`src/rtl/ex_muldiv.sv`:
```
// ex_muldiv: iterative 32x32 multiply / 32/32 divide unit for the EX stage.
// Handles MULT/MULTU/DIV/DIVU in 33 cycles (32 radix-2 steps plus one
// sign-fix/write cycle). It owns the HI/LO registers, including MTHI/MTLO
// writes, and produces the pipeline stall.
module ex_muldiv (
    input  logic        clk,
    input  logic        rst_n,
    input  logic        start,
    input  logic [1:0]  op,
    input  logic [31:0] rs_data,
    input  logic [31:0] rt_data,
    input  logic        flush,
    input  logic        hilo_we,
    input  logic        hilo_sel,
    input  logic [31:0] hilo_wdata,
    output logic        stall,
    output logic        busy,
    output logic        done,
    output logic [31:0] hi,
    output logic [31:0] lo
);

    typedef enum logic [1:0] {IDLE, CALC, FIX} state_t;

    // Request captured at accept. The operands themselves live in acc/opnd.
    typedef struct packed {
        logic [1:0] op;
        logic       neg_a;   // rs was negative (signed ops only)
        logic       neg_b;   // rt was negative (signed ops only)
    } req_t;

    state_t      state;
    req_t        req;
    logic [5:0]  cnt;
    logic [63:0] acc;        // mul: {partial product, multiplier}; div: {remainder, dividend/quotient}
    logic [31:0] opnd;       // mul: multiplicand; div: divisor

    logic        accept;
    logic        is_signed;
    logic [31:0] rs_mag;
    logic [31:0] rt_mag;
    logic        fix_wr;

    logic [32:0] mul_sum;
    logic [32:0] div_trial;
    logic        div_ge;
    logic [31:0] div_rem;
    logic [63:0] step_acc;

    logic        res_neg;
    logic [63:0] prod;
    logic [31:0] quo;
    logic [31:0] rem;
    logic [31:0] res_hi;
    logic [31:0] res_lo;

    assign busy      = (state != IDLE);
    assign stall     = busy | (start & ~done & ~flush);
    // A done pulse blocks re-acceptance, so the held instruction can leave EX.
    assign accept    = start & (state == IDLE) & ~done & ~flush;
    assign is_signed = ~op[0];
    assign rs_mag    = (is_signed & rs_data[31]) ? (32'd0 - rs_data) : rs_data;
    assign rt_mag    = (is_signed & rt_data[31]) ? (32'd0 - rt_data) : rt_data;
    assign fix_wr    = (state == FIX) & ~flush;

    // One radix-2 step. The multiply adds and shifts right. The divide shifts left
    // and subtracts when the trial remainder covers the divisor. The remainder is
    // below 2*divisor, so the 32-bit difference never truncates.
    always_comb begin
        mul_sum   = {1'b0, acc[63:32]} + (acc[0] ? {1'b0, opnd} : 33'd0);
        div_trial = acc[63:31];
        div_ge    = (div_trial >= {1'b0, opnd});
        div_rem   = div_trial[31:0] - opnd;
        step_acc  = {mul_sum, acc[31:1]};
        if (req.op[1]) begin
            if (div_ge)
                step_acc = {div_rem, acc[30:0], 1'b1};
            else
                step_acc = {div_trial[31:0], acc[30:0], 1'b0};
        end
    end

    // Sign fix and result selection for the FIX write.
    // A zero divisor gives an all-ones quotient and a remainder equal to |rs|.
    // Restoring the sign of rs therefore returns hi = rs_data directly.
    always_comb begin
        res_neg = req.neg_a ^ req.neg_b;
        prod    = res_neg ? (64'd0 - acc) : acc;
        quo     = res_neg ? (32'd0 - acc[31:0]) : acc[31:0];
        rem     = req.neg_a ? (32'd0 - acc[63:32]) : acc[63:32];
        res_hi  = prod[63:32];
        res_lo  = prod[31:0];
        if (req.op[1]) begin
            res_hi = rem;
            res_lo = (opnd == 32'd0) ? 32'hFFFF_FFFF : quo;
        end
    end

    // Control FSM plus working registers; done is registered off FIX.
    always_ff @(posedge clk or negedge rst_n) begin
        if (!rst_n) begin
            state <= IDLE;
            req   <= '0;
            cnt   <= 6'd0;
            acc   <= 64'd0;
            opnd  <= 32'd0;
            done  <= 1'b0;
        end else begin
            done <= 1'b0;
            case (state)
                IDLE: begin
                    if (accept) begin
                        req.op    <= op;
                        req.neg_a <= is_signed & rs_data[31];
                        req.neg_b <= is_signed & rt_data[31];
                        opnd      <= op[1] ? rt_mag : rs_mag;
                        acc       <= {32'd0, (op[1] ? rs_mag : rt_mag)};
                        cnt       <= 6'd32;
                        state     <= CALC;
                    end
                end
                CALC: begin
                    if (flush) begin
                        state <= IDLE;
                    end else begin
                        acc <= step_acc;
                        cnt <= cnt - 6'd1;
                        if (cnt == 6'd1)
                            state <= FIX;
                    end
                end
                FIX: begin
                    state <= IDLE;
                    if (!flush)
                        done <= 1'b1;
                end
                default: state <= IDLE;
            endcase
        end
    end

    // HI/LO change only on a FIX write or an MTHI/MTLO accepted in IDLE.
    // A write that coincides with an accept lands first. The result overwrites it later.
    always_ff @(posedge clk or negedge rst_n) begin
        if (!rst_n) begin
            hi <= 32'd0;
            lo <= 32'd0;
        end else if (fix_wr) begin
            hi <= res_hi;
            lo <= res_lo;
        end else if (hilo_we && (state == IDLE)) begin
            if (hilo_sel)
                hi <= hilo_wdata;
            else
                lo <= hilo_wdata;
        end
    end

endmodule

```
`config.mk`:
```
export PLATFORM = asap7
export DESIGN_NAME = ex_muldiv
export DESIGN_NICKNAME = d
export VERILOG_FILES = /design/src/rtl/ex_muldiv.sv
export SDC_FILE = /design/constraint.sdc
export NUM_CORES = 1
export LEC_CHECK = 0
export BUFFER_PORTS_ARGS = -buffer_cell BUFx2_ASAP7_75t_R
export CORE_ASPECT_RATIO = 0.7
export CORE_MARGIN = 1
export CORE_UTILIZATION = 28
export CORNER = WC
export CTS_CLUSTER_DIAMETER = 10
export CTS_CLUSTER_SIZE = 16
export DETAILED_ROUTE_END_ITERATION = 10
export GPL_TIMING_DRIVEN = 0
export PLACE_DENSITY_LB_ADDON = 0.1
export SLEW_MARGIN = 20
export SYNTH_ARGS = -nofsm -noshare
export SYNTH_HDL_FRONTEND = slang
export SYNTH_SLANG_ARGS = --single-unit
```
`constraint.sdc`:
```
# times in ps, capacitances in fF
create_clock -name clk -period 900 [get_ports clk]
set_input_delay 90 -clock clk [delete_from_list [all_inputs] [get_ports clk]]
set_output_delay 90 -clock clk [all_outputs]
set_load 0.5 [all_outputs]
```
`asap7_excerpts/config.mk`:
```
# Excerpt of asap7/config.mk
# The design's config.mk overrides what is set with ?=.
export DONT_USE_CELLS          = *x1p*_ASAP7* *xp*_ASAP7*
export DONT_USE_CELLS          += SDF* ICG*
export IO_PLACER_H             ?= M4
export IO_PLACER_V             ?= M5
export MIN_ROUTING_LAYER       ?= M2
export MIN_CLK_ROUTING_LAYER   ?= M4
export MAX_ROUTING_LAYER       ?= M7
```
`asap7_excerpts/tech.lef`:
```
# Excerpt of asap7/lef/asap7_tech_1x_201209.lef
LAYER M2
  TYPE ROUTING ;
  DIRECTION HORIZONTAL ;
  WIDTH 0.018 ;
  PITCH 0.045 0.036 ;
END M2
LAYER M3
  TYPE ROUTING ;
  DIRECTION VERTICAL ;
  PITCH 0.036 ;
  WIDTH 0.018 ;
END M3
LAYER M4
  TYPE ROUTING ;
  DIRECTION HORIZONTAL ;
  PITCH 0.048 ;
  WIDTH 0.024 ;
END M4
LAYER M5
  TYPE ROUTING ;
  DIRECTION VERTICAL ;
  PITCH 0.048 ;
  WIDTH 0.024 ;
END M5
LAYER M6
  TYPE ROUTING ;
  DIRECTION HORIZONTAL ;
  PITCH 0.064 ;
  WIDTH 0.032 ;
END M6
LAYER M7
  TYPE ROUTING ;
  DIRECTION VERTICAL ;
  PITCH 0.064 ;
  WIDTH 0.032 ;
  TYPE ROUTING ;
  DIRECTION VERTICAL ;
END M7
# Excerpt of asap7/lef/asap7sc7p5t_28_R_1x_220121a.lef
SITE asap7sc7p5t
  CLASS CORE ;
  SIZE 0.054 BY 0.270 ;
END asap7sc7p5t
```
`asap7_excerpts/setRC.tcl`:
```
# Excerpt of asap7/setRC.tcl
# kohm/um and fF/um, for estimates until the routed wires are extracted.
set_layer_rc -layer M2 -resistance 4.62311E-02 -capacitance 1.84542E-01
set_layer_rc -layer M3 -resistance 3.63251E-02 -capacitance 1.53955E-01
set_layer_rc -layer M4 -resistance 2.03083E-02 -capacitance 1.89434E-01
set_layer_rc -layer M5 -resistance 1.93005E-02 -capacitance 1.71593E-01
set_layer_rc -layer M6 -resistance 1.18619E-02 -capacitance 1.76146E-01
set_layer_rc -layer M7 -resistance 1.25311E-02 -capacitance 1.47030E-01
set_wire_rc -signal -resistance 3.23151E-02 -capacitance 1.73323E-01
set_wire_rc -clock -resistance 5.13971E-02 -capacitance 1.44549E-01
```
`asap7_excerpts/cells.lib`:
```
/* An excerpt, not the whole library; the values are those that the flow read. Cells: for some kinds
   of gate, the type with the most instances after synthesis. Some cells of the worst setup path
   after layout are included. Some of that path's arcs have their delay table, in full. Of an arc's
   conditions, only those that set its delay on the path are kept. Further tables are examples, with
   their first few index points only. All files have the units and conditions of the first.
   Everything else is left out. */
/* asap7/lib/NLDM/asap7sc7p5t_AO_RVT_SS_nldm_211120.lib.gz */
library (asap7sc7p5t_AO_RVT_SS_nldm_211120) {
  delay_model : table_lookup;
  capacitive_load_unit (1,ff);
  leakage_power_unit : "1pW";
  time_unit : "1ps";
  voltage_unit : "1V";
  nom_temperature : 100;
  nom_voltage : 0.63;
  operating_conditions (PVT_0P63V_100C) {
    process : 1;
    temperature : 100;
    voltage : 0.63;
  }
  cell (AO21x1_ASAP7_75t_R) {
    area : 0.08748;
    leakage_power () {
      value : 1595.57;
    }
    pin (Y) {
      direction : output;
      function : "(A1 * A2) + (B)";
      max_capacitance : 46.08;
    }
    pin (A1) {
      direction : input;
      capacitance : 0.514506;
      rise_capacitance : 0.514506;
      fall_capacitance : 0.50706;
    }
    pin (A2) {
      direction : input;
      capacitance : 0.528252;
      rise_capacitance : 0.528014;
      fall_capacitance : 0.528252;
    }
    pin (B) {
      direction : input;
      capacitance : 0.529141;
      rise_capacitance : 0.525341;
      fall_capacitance : 0.529141;
    }
  }
}
/* asap7/lib/NLDM/asap7sc7p5t_INVBUF_RVT_SS_nldm_220122.lib.gz */
library (asap7sc7p5t_INVBUF_RVT_SS_nldm_211120) {
  cell (BUFx2_ASAP7_75t_R) {
    area : 0.0729;
    leakage_power () {
      value : 1885.9;
    }
    pin (Y) {
      direction : output;
      function : "A";
      max_capacitance : 92.16;
    }
    pin (A) {
      direction : input;
      capacitance : 0.5065;
      rise_capacitance : 0.5065;
      fall_capacitance : 0.506375;
    }
  }
  cell (INVx1_ASAP7_75t_R) {
    area : 0.04374;
    leakage_power () {
      value : 707.158;
    }
    pin (Y) {
      direction : output;
      function : "!A";
      max_capacitance : 46.08;
    }
    pin (A) {
      direction : input;
      capacitance : 0.578766;
      rise_capacitance : 0.578766;
      fall_capacitance : 0.578112;
    }
  }
}
/* asap7/lib/NLDM/asap7sc7p5t_SEQ_RVT_SS_nldm_220123.lib */
library (asap7sc7p5t_SEQ_RVT_SS_nldm_220123) {
  lu_table_template (delay_template_7x7) {
    variable_1 : input_net_transition;
    variable_2 : total_output_net_capacitance;
  }
  power_lut_template (passive_power_template_7x1) {
    variable_1 : input_transition_time;
  }
  cell (DFFASRHQNx1_ASAP7_75t_R) {
    area : 0.37908;
    leakage_power () {
      value : 4004.39;
    }
    pin (QN) {
      direction : output;
      function : "IQN";
      max_capacitance : 46.08;
      timing () {
        related_pin : "CLK";
        timing_sense : non_unate;
        timing_type : rising_edge;
        cell_rise (delay_template_7x7) {
          index_1 ("5, 10, 20, 40, 80, 160, 320");
          index_2 ("0.72, 1.44, 2.88, 5.76, 11.52, 23.04, 46.08");
          values ( \
            "75.4111, 83.5419, 97.0244, 119.339, 158.132, 232.379, 380.235", \
            "77.2531, 85.3986, 98.8772, 121.191, 159.987, 234.236, 382.081", \
            "80.9714, 89.1247, 102.605, 124.919, 163.711, 237.961, 385.814", \
            "87.9139, 96.0466, 109.524, 131.846, 170.7, 245.036, 392.446", \
            "98.813, 106.946, 120.426, 142.748, 181.592, 255.913, 403.476", \
            "114.235, 122.371, 135.837, 158.144, 196.988, 271.286, 418.959", \
            "135.732, 143.872, 157.338, 179.663, 218.5, 292.651, 440.443" \
          );
        }
      }
    }
    pin (CLK) {
      direction : input;
      capacitance : 0.433982;
      rise_capacitance : 0.433982;
      fall_capacitance : 0.433396;
      internal_power () {
        when : "(!D * !RESETN * !SETN * !QN)";
        rise_power (passive_power_template_7x1) {
          index_1 ("5, 10, 20");
          values ( \
            "0.212268, 0.210696, 0.208206" \
          );
        }
      }
    }
    pin (D) {
      direction : input;
      capacitance : 0.527811;
      rise_capacitance : 0.527811;
      fall_capacitance : 0.521693;
    }
    pin (RESETN) {
      direction : input;
      capacitance : 0.704025;
      rise_capacitance : 0.704025;
      fall_capacitance : 0.701066;
    }
    pin (SETN) {
      direction : input;
      capacitance : 1.02641;
      rise_capacitance : 1.02641;
      fall_capacitance : 1.0259;
    }
    ff (IQN,IQNN) {
      clear : "!SETN";
      clocked_on : "CLK";
      next_state : "!D";
      preset : "!RESETN";
    }
  }
}
/* asap7/lib/NLDM/asap7sc7p5t_SIMPLE_RVT_SS_nldm_211120.lib.gz */
library (asap7sc7p5t_SIMPLE_RVT_SS_nldm_211120) {
  lu_table_template (delay_template_7x7_x1) {
    variable_1 : input_net_transition;
    variable_2 : total_output_net_capacitance;
  }
  power_lut_template (power_template_7x7_x1) {
    variable_1 : input_transition_time;
    variable_2 : total_output_net_capacitance;
  }
  cell (XNOR2x2_ASAP7_75t_R) {
    area : 0.16038;
    leakage_power () {
      value : 3279.96;
    }
    pin (Y) {
      direction : output;
      function : "(A * B) + (!A * !B)";
      max_capacitance : 92.16;
      timing () {
        related_pin : "B";
        timing_sense : positive_unate;
        timing_type : combinational;
        when : "A";
        cell_fall (delay_template_7x7_x1) {
          index_1 ("5, 10, 20, 40, 80, 160, 320");
          index_2 ("1.44, 2.88, 5.76, 11.52, 23.04, 46.08, 92.16");
          values ( \
            "39.8557, 45.4081, 54.4112, 69.826, 98.4285, 154.478, 266.099", \
            "41.0996, 46.6549, 55.6724, 71.0891, 99.7226, 155.732, 267.371", \
            "43.4133, 48.9818, 57.9701, 73.3971, 102.03, 158.066, 269.704", \
            "48.033, 53.5825, 62.5335, 77.9874, 106.598, 162.634, 274.243", \
            "56.0522, 61.7582, 70.9119, 86.4431, 114.905, 170.903, 282.531", \
            "67.5541, 73.6291, 83.2413, 99.2448, 128.425, 184.493, 296.091", \
            "83.1444, 89.8601, 100.138, 116.781, 146.148, 202.901, 314.231" \
          );
        }
      }
      internal_power () {
        related_pin : "B";
        when : "!A";
        rise_power (power_template_7x7_x1) {
          index_1 ("5, 10");
          index_2 ("1.44, 2.88, 5.76");
          values ( \
            "0.379542, 0.384957, 0.390199", \
            "0.376069, 0.38137, 0.386632" \
          );
        }
      }
    }
    pin (A) {
      direction : input;
      capacitance : 0.902191;
      rise_capacitance : 0.901377;
      fall_capacitance : 0.902191;
    }
    pin (B) {
      direction : input;
      capacitance : 0.858791;
      rise_capacitance : 0.858791;
      fall_capacitance : 0.773648;
    }
  }
}
```
# Word level (Yosys, flattened, before mapping)
# Index checks and enable logic that the tools add are counted.
[classes]
muxes = 31
reduce_logical = 12
addsub = 8
bitwise = 13
eq_ne = 7
order_cmp = 1
[ops]
columns = ["op", "n"]
rows = [
  ["$mux W32", 16],
  ["$mux W64", 5],
  ["$pmux W64 S2", 1],
  ["$sub A1 B32 Y32 const A", 4],
  ["$sub A1 B64 Y64 const A", 1],
  ["$add A32 B32 Y33", 1],
  ["$ge A33 B32 Y1", 1],
  ["$logic_not A32 Y1", 1],
  ["$sub A32 B32 Y32", 1],
  ["$mux W6", 2],
  ["$pmux W6 S2", 1],
  ["$and A1 B1 Y1", 8],
  ["$reduce_and A2 Y1", 4],
  ["$reduce_bool A2 Y1", 4],
  ["$eq A6 B1 Y1 const B", 1],
  ["$mux W2", 3],
  ["$sub A6 B1 Y6 const B", 1],
  ["$ne A2 B2 Y1 const B", 2],
  ["$pmux W2 S2", 1],
  ["$ne A3 B3 Y1 const B", 1],
  ["$not A1 Y1", 3],
  ["$reduce_and A3 Y1", 1],
  ["$eq A2 B1 Y1 const B", 1],
  ["$eq A2 B2 Y1 const B", 1],
  ["other kinds (6)", 7],
]
[totals]
regBits = 173
inputBits = 104

# Depth between registers and ports, before layout
[logic_depth]
ltp_word = 6
ltp_mapped = 17

# Least setup slack after synthesis
# Ideal clock, no wire load.
[synth_timing]
path_kind = "reg-to-reg"
from = "register acc[0]"
to = "register acc[53]"
path_buffers = 6
stages_incl_launch_ff = 18
setup_time_ps = 33.3
arrival_time_ps = 899.5
slack_ps = -32.8
period_less_slack_ps = 932.8
required_time_ps = 866.7
cell_sequence = "DFFASRHQNx1 BUFx2 BUFx2 BUFx2 BUFx2 BUFx2 OR3x1 FAx1 OA21x2 AO32x1 OR3x1 AND4x1 OR5x1 AND2x2 XNOR2x2 NAND2x1 AO32x1 BUFx2"
[synth_between]
elab_chain_len = 5
[synth_rtl]
columns = ["element", "line_no", "text"]
rows = [
  ["start: declaration", "35", "logic [63:0] acc;"],
  ["start signal: assignment", "117", "acc <= {32'd0, (op[1] ? rs_mag : rt_mag)};"],
  ["start signal: assignment", "126", "acc <= step_acc;"],
  ["$mux W32", "70", "mul_sum = {1'b0, acc[63:32]} + (acc[0] ? {1'b0, opnd} : 33'd0);"],
  ["$add A32 B32 Y33", "70", ""],
  ["$mux W64", "75", "if (req.op[1]) begin"],
  ["$mux W64", "123", "if (flush) begin"],
  ["$pmux W64 S2", "110", "case (state)"],
]
# Every way passes these cells. The select of a mux whose other input is x is not followed.
# A chain may end at the register's enable or synchronous reset.

# Worst setup path after layout
# Same ends and word-level chain as after synthesis.

# The excerpt's cells in the synthesized netlist
[synth_cell_usage]
columns = ["cell_type", "n", "area_um2"]
rows = [
  ["AO21x1", 239, 20.908],
  ["XNOR2x2", 217, 34.802],
  ["BUFx2", 188, 13.705],
  ["DFFASRHQNx1", 172, 65.202],
  ["INVx1", 171, 7.480],
  ["other types (39)", 1301, 137.300],
  ["total", 2288, 279.397],
]

# Cell delays on the worst setup path of the routed design
# Extracted parasitics: loads include the wires, and delays are computed at the effective capacitance, not at the whole load.
[layout_path_start]
path_kind = "reg-to-reg"
launch_clock_arrival_ps = 124.0
[layout_arcs]
columns = ["cell_type", "pins", "edge_in_out", "wire_delay_in_ps", "in_slew_ps", "fanout", "load_fF", "arc_delay_ps"]
rows = [
  ["DFFASRHQNx1", "CLK to QN", "rise to rise", 0.0, 23.1, 1, 0.52, 79.8],
  ["BUFx2", "A to Y", "rise to rise", 0.0, 26.0, 10, 14.33, 70.3],
  ["BUFx12f", "A to Y", "rise to rise", 8.7, 118.4, 37, 43.39, 63.4],
  ["OR3x1", "B to Y", "rise to rise", 6.7, 71.5, 2, 2.11, 46.6],
  ["FAx1", "CI to CON", "rise to fall", 0.1, 37.1, 1, 0.64, 30.0],
  ["BUFx3", "A to Y", "fall to fall", 0.0, 37.5, 4, 3.94, 41.3],
  ["OA21x2", "A2 to Y", "fall to fall", 1.0, 22.0, 1, 0.45, 37.2],
  ["AO32x1", "B2 to Y", "fall to fall", 0.0, 14.6, 2, 1.47, 51.0],
  ["OR3x1", "C to Y", "fall to fall", 0.2, 26.4, 3, 3.02, 62.5],
  ["AND4x1", "C to Y", "fall to fall", 0.6, 42.5, 2, 3.10, 47.3],
  ["OR5x1", "D to Y", "fall to fall", 0.8, 37.7, 2, 3.36, 96.6],
  ["AND2x2", "A to Y", "fall to fall", 0.5, 55.1, 4, 4.70, 56.3],
  ["XNOR2x2", "B to Y", "fall to fall", 0.3, 33.7, 1, 0.97, 44.8],
  ["NAND2x1", "B to Y", "fall to rise", 0.1, 16.2, 1, 0.51, 14.8],
  ["AO32x1", "A2 to Y", "rise to rise", 0.0, 34.5, 1, 1.69, 47.7],
  ["BUFx2", "A to Y", "rise to rise", 0.4, 36.8, 1, 0.60, 32.5],
]
[layout_capture]
arrival_time_ps = 965.8
required_time_ps = 991.6
slack_ps = 25.8

==> metrics.md <==
| Metric | Value |
|---|---|
| Status | finished clean |
| Pwr Density | approximately 5500 mW/mm^2 |
| Setup crit end | acc[53]$_DFFE_PN0P_ |
| Port bufs | 169 |
| Via density | slightly below 9 |
| Number of global-route vias before repair | 21000 |
| Final setup viols | 0 |
| R2R setup slack | approximately 26 ps |
| Critical path required time | 992 ps |
| Reg2Reg Depth | 15 |
| Final min period | 874 ps |
| DR WL M3 | between 4000 and 5000 microns |
| Crit-path max FO | 37 |
| Core region area | about 990 sq um |
| Clk slew on worst S/H paths | around 24 ps |
| R2r startpoint | acc[0]$_DFFE_PN0P_ |
| Final wirelength | between 10000 and 15000 microns |
| Yosys warns | 1 |
| Register area share after synthesis | about a quarter |
| Setup crit start | acc[0]$_DFFE_PN0P_ |
| Worst setup margin | 25.8 ps |
| H-Tree Depth | 4 |
| Synth cell types | 44 |
| CTS tree | done |
| R2R Path End | acc[53]$_DFFE_PN0P_ |
| Overall Power | 1.73 mW |
| Fmax | about 1100 MHz |
| Fillers | 4889 |
| Synth Register Bits | roughly 170 |
| Ys flop type | DFFASRHQNx1 |
| Remaining Overflow, GRT | 0 |
| Cell Area, Placed | just over 300 sq um |
| Routed len/inst | ~3.8 microns |
| Crit Path Class | flop to flop |
| Placement Setup Slack | -220 ps |
| M4 routed WL | between 1000 and 1500 microns |
| Slew Limit Headroom | approximately 29% |
| Die area | approximately 0.0011 sq mm |
| Initial core utilization | between 20% and 30% |
| Top cells by area, synth | DFFASRHQNx1 23%, XNOR2x2 12%, AO21x1 7.5%, OA211x2 6.8%, AND2x2 5.3% |
| Post-Syn Area | between 200 and 300 sq um |
| Most frequent cells in the layout | 353 x BUFx2, 239 x AO21x1, 217 x XNOR2x2 |
| Max Cap Viol | 0 |
| DRT Pass-1 Iters | 4 |
| Final slew viol count | 0 |
| Layout Area Growth over Synthesis | 13.4% |
| Routability cong. | roughly 0.62 |
| Post-route insts no fill | roughly 2900 |
| Syn Inst Count | between 2000 and 2500 |
| Row cnt | 97 |
| Die Y | about 28 microns |
| GRT Total Usage | 11.5% |
| Final HPWL DP | 9140 microns |
| Commonest non-fill, non-tap cell in the layout | BUFx2 |
| Ant. Diodes | 0 |
| Final ANT Viol Nets | 0 |
| Multi-input gate area | ~190 sq um |
| WP data arrival | about 970 ps |
| Worst Tran Pin Value | around 230 ps |
| Clk_skew | 13.8 ps |
| Nets | 2757 |
| Share of cells above drive strength 1 | between 40% and 50% |
| LEAKAGE | 3430 nW |
| Post-synth top area cell | DFFASRHQNx1 |
| Maximum VDD drop | between 0.0015 and 0.002 V |
| Final period utilization | 97.1% |
| CTS buffer count | 17 |
| Syn_area_per_cell | roughly 0.12 sq um |
| Design Area, Final | roughly 320 sq um |
| Global-route wire length before repair | approximately 15000 microns |
| CP Capture Type | flop |
| CP Launch Type | flop |
| Via count | 25300 |
| CTS sink count | around 170 |
| Die X-Extent | between 30 and 40 microns |
| # DRC | 0 |
| Bufs on Longest Clock Path | 2 |
| Synth top area share | 23.3% |
| Iteration-0 DRC Markers | approximately 630 |
| Inst Count DP | 2874 |
| Ys async rst share | between 90% and 100% |
| Clock root buffer | BUFx8 |
| FF/Latch Area | approximately 65 sq um |
| Pin count of the biggest net entering global routing | 51 |
| RSZ-0062 raised after global routing | no |
| Fin. Hold Viols | 0 |
| HP Class | input pin to async pin |
| WL M2 | 5130 microns |
| Io pins | ~170 |
| Clock network latency to the later pin of the worst-skew pair | roughly 130 ps |
flip-flops by register name (all words and copies together) (netlist names):
name and cells:
opnd 32, lo 32, acc 64, done 1, hi 32, state 2
cnt 6, req 3
cells by family after synthesis:
group                      after synthesis  synth area share [%]
xor gates and xnor gates               262                  15.0
other                                    1                0.0157
buffers and inverters                  360                  7.62
AOI/OAI and AO/OA                      708                  27.9
and+or+nand+nor                        752                  24.4
DFF                                    172                  23.3
adders and majority gates               33                  1.60
power by group:
group / internal (mW) / switching (mW)
Combinational: 0.598 / 0.629
Sequential: 0.239 / 0.0463
Clock: 0.113 / 0.102
Total: 0.950 / 0.777
metal layers:
metal,GRT usage [%],share of wire [%]
M2,31.5,46
M7,0,0
M5,1.91,1.7
M6,0,0.054
M4,3.78,11
M3,19.6,41
synth_stat cells, types with 3 or more instances:
cell type	number
AO21x1	239
OA211x2	164
INVx1	171
NAND2x1	163
AND3x1	85
OR5x1	5
MAJx2	31
AO221x1	23
XNOR2x2	217
AO22x1	17
AND5x1	20
OA31x2	5
BUFx2	188
OAI21x1	20
OR3x1	102
AO32x1	38
NOR2x1	79
AND2x2	169
AO222x2	3
AOI21x1	57
AND4x1	52
OR4x2	5
AOI211x1	10
NAND3x1	6
OR2x2	50
XOR2x2	44
OA21x2	103
AOI22x1	6
AO31x2	6
DFFASRHQNx1	172
OR4x1	11
OAI22x1	9
AO211x2	4
per-stage QoR:
stage / util [%] / hold slack [ps] / setup TNS (ps)
floorplan: - / 61.8 / 0
finish: 32.1 / 21.5 / 0
global route: 32.1 / 14.8 / 0
detailed placement: 31.2 / 102 / -1954
CTS: 32.1 / 12.1 / 0
global placement: 31.0 / 103 / -2020
what timing repair did:
action	CTS	global route
hold buffers	2	0
gates resized for setup	6	3
setup buffers	2	0
hold endpoints to repair	32	0
pin swaps	1	0
endpoints found under the setup margin	14	4
final cells by class:
class | instances | area share (%)
plain buffers | 186 | 4.36
tie cells | 172 | 2.38
well taps | 243 | 2.24
repair buffers | 176 | 4.43
inverters | 171 | 2.36
multi-input cells | 1755 | 60.9
clock inverters | 15 | 1.09
flip-flops and latches | 172 | 20.6
clock buffers | 17 | 1.68
worst min-delay path by stage:
stage | startpoint | end | slack [ps] | cells after the start
2_1_floorplan | rst_n | acc[0]$_DFFE_PN0P_ | 62 | 0
3_3_place_gp | lo[16]$_DFFE_PN0P_ | lo[16]$_DFFE_PN0P_ | 103 | 2
6_report | rst_n | lo[27]$_DFFE_PN0P_ | 21 | 3
4_1_cts | rst_n | lo[27]$_DFFE_PN0P_ | 12 | 3
5_1_grt | rst_n | lo[27]$_DFFE_PN0P_ | 15 | 3
3_5_place_dp | lo[4]$_DFFE_PN0P_ | lo[4]$_DFFE_PN0P_ | 102 | 2
worst max-delay path, stage by stage (launching register included):
cell         delay, ps
DFFASRHQNx1         80
BUFx2               70
BUFx12f             63
OR3x1               47
FAx1                30
BUFx3               41
OA21x2              37
AO32x1              51
OR3x1               62
AND4x1              47
OR5x1               97
AND2x2              56
XNOR2x2             45
NAND2x1             15
AO32x1              48
BUFx2               33
Note: power is estimated with default switching activity, not from simulation.
